File: config.mk
export PLATFORM = ihp-sg13g2
export DESIGN_NAME = signed_comparator
export DESIGN_NICKNAME = d
export VERILOG_FILES = /design/src/rtl/alu_pkg.sv /design/src/rtl/unsigned_magnitude_cmp.sv /design/src/rtl/signed_comparator.sv
export SDC_FILE = /design/constraint.sdc
export NUM_CORES = 1
export LEC_CHECK = 0
export BUFFER_PORTS_ARGS = -buffer_cell sg13g2_buf_2
export CORE_AREA = 20 20 83 86
export DETAILED_ROUTE_END_ITERATION = 10
export DIE_AREA = 0 0 103 106
export HOLD_SLACK_MARGIN = 0.12
export MAX_ROUTING_LAYER = Metal4
export PLACE_DENSITY_LB_ADDON = 0.15
export SETUP_SLACK_MARGIN = 0.2
export SYNTH_ARGS = -nofsm -noshare
export SYNTH_HDL_FRONTEND = slang
export SYNTH_HIERARCHICAL = 1
export SYNTH_SLANG_ARGS = --single-unit
export TNS_END_PERCENT = 30
File: constraint.sdc
create_clock -name clk -period 1.6 [get_ports clk]
set_input_delay 0.08 -clock clk [delete_from_list [all_inputs] [get_ports clk]]
set_output_delay 0.08 -clock clk [all_outputs]
set_load 0.005 [all_outputs]
File: src/rtl/alu_pkg.sv
// Shared ALU datapath constants.
//   ALU_WIDTH : default operand width of the ALU datapath, in bits.
package alu_pkg;

    localparam int unsigned ALU_WIDTH = 8;

endpackage

File: src/rtl/unsigned_magnitude_cmp.sv
// Unsigned magnitude comparator, MSB-first ripple.
// Ports:
//   x  : operand X, W bits, unsigned
//   y  : operand Y, W bits, unsigned
//   gt : 1 iff x > y
//   eq : 1 iff x == y
module unsigned_magnitude_cmp
    import alu_pkg::*;
#(
    parameter int unsigned W = ALU_WIDTH - 1
) (
    input  logic [W-1:0] x,
    input  logic [W-1:0] y,
    output logic         gt,
    output logic         eq
);

    // Walk from the MSB down: the first bit position where the operands
    // differ decides gt; eq survives only if every bit matched.
    always_comb begin
        gt = 1'b0;
        eq = 1'b1;
        for (int unsigned k = 0; k < W; k++) begin
            gt = gt | (eq & x[W-1-k] & ~y[W-1-k]);
            eq = eq & (x[W-1-k] ~^ y[W-1-k]);
        end
    end

endmodule

File: src/rtl/signed_comparator.sv
// Registered two's-complement comparator for the ALU flag logic.
// Ports:
//   clk          : rising-edge clock
//   rst          : synchronous active-high reset
//   valid_in     : a/b valid this cycle, compare them
//   a, b         : SIZE-bit two's-complement operands
//   valid_out    : flags hold the result of the previous valid_in cycle
//   is_a_greater : signed(a) > signed(b), held while valid_in is low
//   equal        : a == b bitwise, held while valid_in is low
module signed_comparator
    import alu_pkg::*;
#(
    parameter int unsigned SIZE = ALU_WIDTH
) (
    input  logic            clk,
    input  logic            rst,
    input  logic            valid_in,
    input  logic [SIZE-1:0] a,
    input  logic [SIZE-1:0] b,
    output logic            valid_out,
    output logic            is_a_greater,
    output logic            equal
);

    logic mag_gt;
    logic mag_eq;
    logic sign_a;
    logic sign_b;
    logic cmp_gt;
    logic cmp_eq;

    logic valid_q;
    logic gt_q;
    logic gt_d;
    logic eq_q;
    logic eq_d;

    assign sign_a = a[SIZE-1];
    assign sign_b = b[SIZE-1];

    unsigned_magnitude_cmp #(
        .W (SIZE - 1)
    ) u_mag_cmp (
        .x  (a[SIZE-2:0]),
        .y  (b[SIZE-2:0]),
        .gt (mag_gt),
        .eq (mag_eq)
    );

    // Differing signs: the non-negative operand wins. Equal signs: the
    // magnitude bits order the values the same way for both signs.
    always_comb begin
        cmp_eq = mag_eq & (sign_a ~^ sign_b);
        if (sign_a != sign_b) begin
            cmp_gt = ~sign_a;
        end else begin
            cmp_gt = mag_gt;
        end
    end

    // Flags only load on valid_in so the last result persists.
    always_comb begin
        gt_d = valid_in ? cmp_gt : gt_q;
        eq_d = valid_in ? cmp_eq : eq_q;
    end

    always_ff @(posedge clk) begin
        if (rst) begin
            valid_q <= 1'b0;
            gt_q    <= 1'b0;
            eq_q    <= 1'b0;
        end else begin
            valid_q <= valid_in;
            gt_q    <= gt_d;
            eq_q    <= eq_d;
        end
    end

    assign valid_out    = valid_q;
    assign is_a_greater = gt_q;
    assign equal        = eq_q;

endmodule

==> flow_metrics.env, run 1 <==
export IMPL_synthCells=43
export IMPL_die_h_microns=106
export IMPL_status="finished clean"
export IMPL_leakage_nw=184
export IMPL_dr_wl_metal3_microns=684
export IMPL_min_period_ns=0.789
export IMPL_die_x_microns=103
export IMPL_ys_warn_count=4
export IMPL_rsz0062_at_grt="no"
export IMPL_routedWlPerCell_microns=19.5
export IMPL_slew_viol_final=0
export IMPL_start_util_pct=14.6
export IMPL_p_int_w=0.000175
export IMPL_cp_end_kind="register"
export IMPL_power_density_mw_per_mm2=270
export IMPL_cts_sinks=3
export IMPL_grt_max_degree=6
export IMPL_gp_congestion=0.650
export IMPL_fin_worst_skew_ns=0
export IMPL_switchingPower_w=0.0000459
export IMPL_avgSynthCellArea_sq_um=12.8
export IMPL_root_buffer="buf_2"
export IMPL_n_tap_cell=0
export IMPL_grt_pass1_wl_microns=2290
export IMPL_clock_latency_ns=0.13
export IMPL_worst_slew_margin_rel_pct=93.7
export IMPL_core_sq_mm=0.00377
export IMPL_final_layout_size_suffix_gt1_share_pct=34.7
export IMPL_grt_overflow=0
export IMPL_p_comb_share_pct=24.4
export IMPL_max_freq_mhz=1270
export IMPL_dpl_hpwl_microns=1250
export IMPL_critPathRequiredTime_ns=1.61
export IMPL_diodes=0
export IMPL_synth_distinct_cells=17
export IMPL_io_pins=22
export IMPL_yosysTopAreaCell="dfrbpq_1"
export IMPL_fin_crit_sh_pct=49.3
export IMPL_syn_area_sq_um=550
export IMPL_tritoncts="built"
export IMPL_clock_path_buffers=2
export IMPL_grt_pass1_vias=394
export IMPL_holdBufCountCts=2
export IMPL_vias=338
export IMPL_routed_wl_microns=1410
export IMPL_yosysSeqAreaShare_pct=26.7
export IMPL_cp_max_fo=3
export IMPL_sw_frac_of_total_pct=20.8
export IMPL_max_cap_viol_count=0
export IMPL_ys_top_cells_by_area="dfrbpq_1, nand2b_1, nor2b_1, xnor2_1, and4_1"
export IMPL_ys_ff_latch=3
export IMPL_holdCritPathClass="input port to register"
export IMPL_crit_path_start_kind="input port"
export IMPL_wl_metal4_microns=2
export IMPL_drt_initial_drc_count=22
export IMPL_path_clk_slew_ns=0.03
export IMPL_drcViolationCount=0
export IMPL_worst_pin_slew_ns=0.157
export IMPL_vdd_ir_drop_max_uv=286
export IMPL_ctsResizeCount=0
export IMPL_whs_ns=0.174
export IMPL_wl_metal2_microns=719
export IMPL_hold_viol=0
export IMPL_grt_antenna_before_repair=0
export IMPL_mostFrequentLayoutCells="buf_2, nand2b_1, nor2b_1, inv_1"
export IMPL_viasPerCell=4.69
export IMPL_track_usage_pct=2.82
export IMPL_portBuffers=21
export IMPL_drv_fanout=0
export IMPL_arrival_ns=0.80
export IMPL_synth_top_area_share_pct=26.7
export IMPL_area_delta_synth_final_pct=49.2
export IMPL_p_clk_share_pct=27.8
export IMPL_seq_power_share_pct=47.8
export IMPL_nets=92
export IMPL_path_class="input port to register"
export IMPL_htreeDepth=1
export IMPL_row_count=16
export IMPL_drt_first_pass_iters=2
export IMPL_ant_nets=0
export IMPL_cts_setup_buffers=0
export IMPL_layout_commonest_cell="buf_2"
export IMPL_die_area_sq_mm=0.0109
export IMPL_setup_violations=0
export IMPL_cts_buffers_inserted=3
export IMPL_setup_tns_ns=0
## worst max-delay path: stages
cell and delay [ns]:
buf_2 0.07, xor2_1 0.11, nor4_2 0.19, and4_1 0.18, nand4_1 0.10, a21oi_1 0.08
## metrics by stage
stage	area [sq um]	utilization (%)	worst slack, ns	instances	total power (W)
after floorplan	564	-	0.806	45	0.000132
after global placement	755	20.0	0.685	66	0.000158
after detailed placement	755	20.0	0.669	66	0.000158
after CTS	820	21.7	0.807	72	0.000224
after global routing	820	21.7	0.701	72	0.000236
final	820	21.7	0.811	72	0.000221
## sequential cells by signal, indices dropped and copies added (netlist names)
signal        cells
equal             1
is_a_greater      1
valid_out         1
## logic make-up after synthesis
group	synth area share [%]
buffers and inverters	4.95
AOI/OAI and AO/OA	14.9
xor gates and xnor gates	10.6
DFF	26.7
other	1.32
and+or+nand+nor	41.6
## path summary, 6_finish.rpt
| kind | depth (start not counted) | slack (ns) | endpoint | from |
|---|---|---|---|---|
| min | 4 | 0.17 | is_a_greater$_SDFFE_PP0P_ | a[7] |
| max reg2reg | 2 | 1.17 | equal$_SDFFE_PP0P_ | equal$_SDFFE_PP0P_ |
| min reg2reg | 2 | 0.30 | equal$_SDFFE_PP0P_ | equal$_SDFFE_PP0P_ |
| max | 6 | 0.81 | equal$_SDFFE_PP0P_ | b[6] |
## power by group through the flow
| stage | combinational, W | sequential, W | clock [W] |
|---|---|---|---|
| after floorplan | 0.0000252 | 0.000107 | 0 |
| after global placement | 0.0000517 | 0.000107 | 0 |
| after detailed placement | 0.0000515 | 0.000107 | 0 |
| after CTS | 0.0000546 | 0.000106 | 0.0000632 |
| after global routing | 0.0000607 | 0.000106 | 0.0000696 |
| final | 0.0000539 | 0.000106 | 0.0000616 |
## cell usage after synthesis
cell type	n
nand4_1	2
inv_1	5
a21o_1	1
tiehi	1
nand2b_1	7
nor2b_1	6
nand2_1	1
dfrbpq_1	3
a21oi_1	3
a221oi_1	1
nor4_2	1
nand3b_1	1
xor2_1	1
nand3_1	2
and4_1	2
xnor2_1	3
o21ai_1	3
## cell type report
| class | count | area [sq um] |
|---|---|---|
| sequential | 3 | 147 |
| fill | 291 | 2950 |
| clock inverter | 1 | 5.44 |
| timing repair buffer | 23 | 223 |
| tie | 3 | 21.8 |
| clock buffer | 3 | 27.2 |
| multi-input combinational | 34 | 368 |
| inverter | 5 | 27.2 |
## layer usage
metal | share of wire (%) | global-route usage, % | vias up
Metal5 | 0 | - | -
Metal4 | 0.14 | 0 | 0
Metal3 | 49 | 3.39 | 2
Metal2 | 51 | 4.83 | 132
Metal1 | - | - | 204
(Power assumes the default switching activity.)
==> run 2, diff against run 1 <==
Clock period 1.6 ns to 0.8 ns, I/O delays scaled along.
==> run 2 against run 1 <==
  * Critical path depth unchanged
  * Hold slack worse by 0.14 ns
  * First-iteration DRC count down 91%
  * Combinational power up 110%
  * Wire length up 2.3%
  * Utilization up 1.4 points
  * Largest cell class unchanged
  * Highest routed layer is now Metal3
==> flow_metrics.env, run 2 (synthesized netlist as in run 1, its figures left out) <==
export IMPL_status="finished clean"
export IMPL_diodes=0
export IMPL_start_util_pct=14.6
export IMPL_path_class="input port to register"
export IMPL_rsz0062_at_grt="yes"
export IMPL_final_layout_size_suffix_gt1_share_pct=32.9
export IMPL_cts_sinks=3
export IMPL_grt_overflow=0
export IMPL_grt_antenna_before_repair=0
export IMPL_r2r_slack_ns=0.37
export IMPL_grt_pass1_vias=413
export IMPL_layout_commonest_cell="buf_2"
export IMPL_cts_buffers_inserted=3
export IMPL_max_cap_viol_count=0
export IMPL_cts_setup_buffers=0
export IMPL_cpMaxStageDelayCell="and4_1"
export IMPL_mostFrequentLayoutCells="buf_2, nand2b_1, buf_1, inv_1, nor2b_1"
export IMPL_drt_first_pass_iters=2
export IMPL_setup_violations=0
export IMPL_drt_initial_drc_count=2
export IMPL_max_freq_mhz=1450
export IMPL_setup_worst_path_start="a[5]"
export IMPL_path_cells="buf_2 > nor2b_2 > nor4_2 > and4_1 > nand4_1 > a21oi_1"
export IMPL_worstReg2RegStart="equal$_SDFFE_PP0P_"
export IMPL_htreeDepth=1
export IMPL_fin_crit_sh_pct=86.5
export IMPL_crit_path_start_kind="input port"
export IMPL_gp_congestion=0.608
export IMPL_finalPower_w=0.000451
export IMPL_io_pins=22
export IMPL_clock_path_buffers=2
export IMPL_track_usage_pct=2.87
export IMPL_grt_pass1_wl_microns=2330
export IMPL_routedWlPerCell_microns=18.2
export IMPL_tritoncts="built"
export IMPL_min_delay_start="rst"
export IMPL_root_buffer="buf_2"
export IMPL_nets=99
export IMPL_row_count=16
export IMPL_clock_latency_ns=0.13
export IMPL_worst_slew_margin_rel_pct=94.0
export IMPL_worst_pin_slew_ns=0.151
export IMPL_area_delta_synth_final_pct=59.1
export IMPL_fill_cells=288
export IMPL_core_sq_mm=0.00377
export IMPL_routed_wl_microns=1440
export IMPL_vdd_ir_drop_max_uv=686
export IMPL_power_density_mw_per_mm2=516
export IMPL_die_x_microns=103
export IMPL_drcViolationCount=0
export IMPL_ctsResizeCount=0
export IMPL_drv_fanout=0
export IMPL_cp_max_fo=3
export IMPL_arrival_ns=0.71
export IMPL_path_clk_slew_ns=0.03
export IMPL_holdCritPathClass="input port to register"
export IMPL_viasPerCell=4.42
export IMPL_leakage_nw=182
export IMPL_slew_viol_final=0
export IMPL_critPathRequiredTime_ns=0.82
export IMPL_ant_nets=0
export IMPL_die_h_microns=106
export IMPL_slowest_delay_ns=0.19
export IMPL_portBuffers=21
export IMPL_grt_max_degree=6
export IMPL_dpl_hpwl_microns=1280
export IMPL_final_area_sq_um=875
export IMPL_fin_worst_skew_ns=0
export IMPL_cp_end_kind="register"
export IMPL_dpl_cell_area_sq_um=809
export IMPL_hold_viol=0
export IMPL_n_tap_cell=0
export IMPL_min_period_ns=0.692
export IMPL_vias=349
export IMPL_die_area_sq_mm=0.0109
## run 2: changes by cell type in the layout (fill, tap and decap cells not counted), sizes merged
cell and change:
buf +7
## run 2: metal layers
metal / share of wire, % / up-vias / routed length, microns / GRT usage [%]
Metal1: - / 217 / - / -
Metal2: 57 / 132 / 826 / 5.20
Metal3: 43 / 0 / 612 / 3.26
Metal4: 0 / 0 / 0 / 0
Metal5: 0 / - / 0 / -
## run 2: stage by stage
| step | setup TNS (ns) | util [%] | setup WS (ns) | instances | hold slack (ns) |
|---|---|---|---|---|---|
| floorplan | 0 | - | 0.0760 | 45 | 0.0927 |
| global placement | -0.0704 | 21.4 | -0.0384 | 73 | 0.177 |
| detailed placement | -0.0673 | 21.4 | -0.0409 | 73 | 0.176 |
| CTS | 0 | 22.7 | 0.103 | 78 | 0.0312 |
| global route | 0 | 23.2 | 0.0192 | 79 | 0.0275 |
| finish | 0 | 23.2 | 0.108 | 79 | 0.0357 |
## run 2: what timing repair did
| action | CTS | global route |
|---|---|---|
| endpoints found under the hold margin | 3 | 2 |
| endpoints found under the setup margin | 2 | 2 |
| hold buffers | 1 | 1 |
## run 2: final cells by class
cell class	instances	area (sq um)	share of cell area, %
multi-input cells	34	372	42.5
repair buffers	30	274	31.3
flip-flops and latches	3	147	16.8
clock buffers	3	27.2	3.11
inverters	5	27.2	3.11
tie cells	3	21.8	2.49
clock inverters	1	5.44	0.622
## run 2: path summary, 6_finish.rpt
check / to / cells past startpoint
setup / recovery: equal$_SDFFE_PP0P_ / 6
hold / removal: equal$_SDFFE_PP0P_ / 2
setup reg to reg: equal$_SDFFE_PP0P_ / 2
hold reg to reg: equal$_SDFFE_PP0P_ / 2
## run 2: report_power, final
part	total (W)	internal (W)	switching [W]
sequential	0.000212	0.000210	0.00000158
combinational	0.000115	0.0000689	0.0000458
clock	0.000125	0.0000768	0.0000477
## run 2: worst max-delay path: cells and delay by family
family,cells,cell delay [ns]
and+or+nand+nor,4,0.54
buffers and inverters,1,0.06
AOI/OAI and AO/OA,1,0.07
==> run 3, diff against run 2 <==
Settings changed: ABC_CLOCK_PERIOD_IN_PS from default to 800, PLACE_DENSITY from default to 0.39, PLACE_DENSITY_LB_ADDON 0.15 to default, REMOVE_ABC_BUFFERS from default to 1.
==> run 3 against run 2 <==
  * Wire length rose by 3.9%
  * Register-to-register slack is essentially flat
  * Clock skew unchanged
  * Highest routed layer unchanged
==> flow_metrics.env, run 3 (synthesized netlist as in run 1, its figures left out) <==
export IMPL_nets=100
export IMPL_grt_antenna_before_repair=0
export IMPL_max_freq_mhz=1410
export IMPL_rsz0062_at_grt="yes"
export IMPL_grt_overflow=0
export IMPL_routed_wl_microns=1490
export IMPL_diodes=0
export IMPL_worst_pin_slew_ns=0.160
export IMPL_worstReg2RegStart="equal$_SDFFE_PP0P_"
export IMPL_row_count=16
export IMPL_track_usage_pct=3.09
export IMPL_gp_congestion=0.636
export IMPL_critPathTopFamily="simple AND/OR/NAND/NOR gates"
export IMPL_drv_fanout=0
export IMPL_start_util_pct=14.6
export IMPL_portBuffers=21
export IMPL_status="finished clean"
export IMPL_io_pins=22
export IMPL_die_x_microns=103
export IMPL_crit_buf_inv=1
export IMPL_preCtsSetupSlack_ns=-0.0995
export IMPL_die_area_sq_mm=0.0109
export IMPL_dpl_hpwl_microns=1310
export IMPL_finalPower_w=0.000461
export IMPL_routedWlPerCell_microns=18.7
export IMPL_path_clk_slew_ns=0.03
export IMPL_final_layout_size_suffix_gt1_share_pct=32.5
export IMPL_ant_nets=0
export IMPL_setup_ws_ns=0.0905
export IMPL_fill_cells=281
export IMPL_layout_commonest_cell="buf_2"
export IMPL_cp_end_kind="register"
export IMPL_htreeDepth=1
export IMPL_cp_max_fo=3
export IMPL_tritoncts="built"
export IMPL_min_delay_start="valid_in"
export IMPL_setup_worst_path_start="a[5]"
export IMPL_fin_worst_skew_ns=0
export IMPL_crit_path_start_kind="input port"
export IMPL_final_cell_count_no_fill=80
export IMPL_holdCritPathClass="input port to register"
export IMPL_cts_buffers_inserted=3
export IMPL_min_period_ns=0.709
export IMPL_cpMaxStageDelayCell="and4_1"
export IMPL_grt_max_degree=5
export IMPL_fin_crit_sh_pct=88.7
export IMPL_dp_cells=73
export IMPL_worst_slew_margin_rel_pct=93.6
export IMPL_path_cells="buf_16 > nor2b_2 > nor4_2 > and4_1 > nand4_1 > a21oi_1"
export IMPL_clock_path_buffers=2
export IMPL_critPathRequiredTime_ns=0.81
export IMPL_grt_pass1_vias=433
export IMPL_leakage_nw=180
export IMPL_grt_pass1_wl_microns=2480
export IMPL_core_sq_mm=0.00377
export IMPL_power_density_mw_per_mm2=497
export IMPL_cts_setup_buffers=0
export IMPL_seqCellArea_sq_um=147
export IMPL_multi_input_area_sq_um=372
export IMPL_clock_latency_ns=0.13
export IMPL_mostFrequentLayoutCells="buf_2, nand2b_1, buf_1, inv_1, nor2b_1"
export IMPL_max_cap_viol_count=0
export IMPL_hold_viol=0
export IMPL_root_buffer="buf_2"
export IMPL_setup_violations=0
export IMPL_cts_sinks=3
export IMPL_arrival_ns=0.72
export IMPL_drt_initial_drc_count=8
export IMPL_vdd_ir_drop_max_uv=1340
export IMPL_viasPerCell=4.63
export IMPL_n_tap_cell=0
export IMPL_die_h_microns=106
export IMPL_slowest_delay_ns=0.19
export IMPL_path_class="input port to register"
export IMPL_drcViolationCount=0
export IMPL_area_delta_synth_final_pct=68.6
export IMPL_drt_first_pass_iters=2
export IMPL_slew_viol_final=0
export IMPL_vias=370
-- run 3: layer usage --
layer	wire, microns	vias to the layer above	global-route usage (%)
Metal2	790	151	5.20
Metal4	0	0	0
Metal1	-	219	-
Metal5	0	-	-
Metal3	703	0	3.79
-- run 3: worst reg2reg max path: stages (launching register included) --
cell      delay (ns)
dfrbpq_1        0.18
nand2b_1        0.06
a21oi_1         0.07
-- run 3: final timing paths --
check,slack (ns),endpoint,depth (start not counted)
setup / recovery,0.09,equal$_SDFFE_PP0P_,6
setup reg to reg,0.37,equal$_SDFFE_PP0P_,2
hold reg to reg,0.30,equal$_SDFFE_PP0P_,2
hold / removal,0.12,is_a_greater$_SDFFE_PP0P_,3
-- run 3: per-stage QoR --
step                      instance area, sq um  utilization, %  hold slack, ns  TNS [ns]
after floorplan                            564               -          0.0927         0
after global placement                     806            21.3           0.177    -0.122
after detailed placement                   806            21.3           0.179    -0.163
after CTS                                  911            24.1          0.0324         0
after global routing                       927            24.6           0.127         0
final                                      927            24.6           0.123         0
-- run 3: power breakdown --
part	total [W]	switching, W	internal [W]
Combinational	0.000126	0.0000467	0.0000793
Clock	0.000124	0.0000467	0.0000767
Sequential	0.000212	0.00000147	0.000210
-- run 3: area by class of cell --
type	instances	area share, %
Clock buffer	3	2.94
Multi-Input combinational cell	34	40.1
Sequential cell	3	15.9
Timing Repair Buffer	31	35.2
Clock inverter	1	0.587
Inverter	5	2.94
Tie cell	3	2.35
-- run 3: what timing repair did --
item / CTS / global route
gates resized for setup: 3 / 0
setup endpoints to repair: 2 / 2
pin swaps: 4 / 0
hold buffers: 2 / 1
endpoints found under the hold margin: 3 / 2
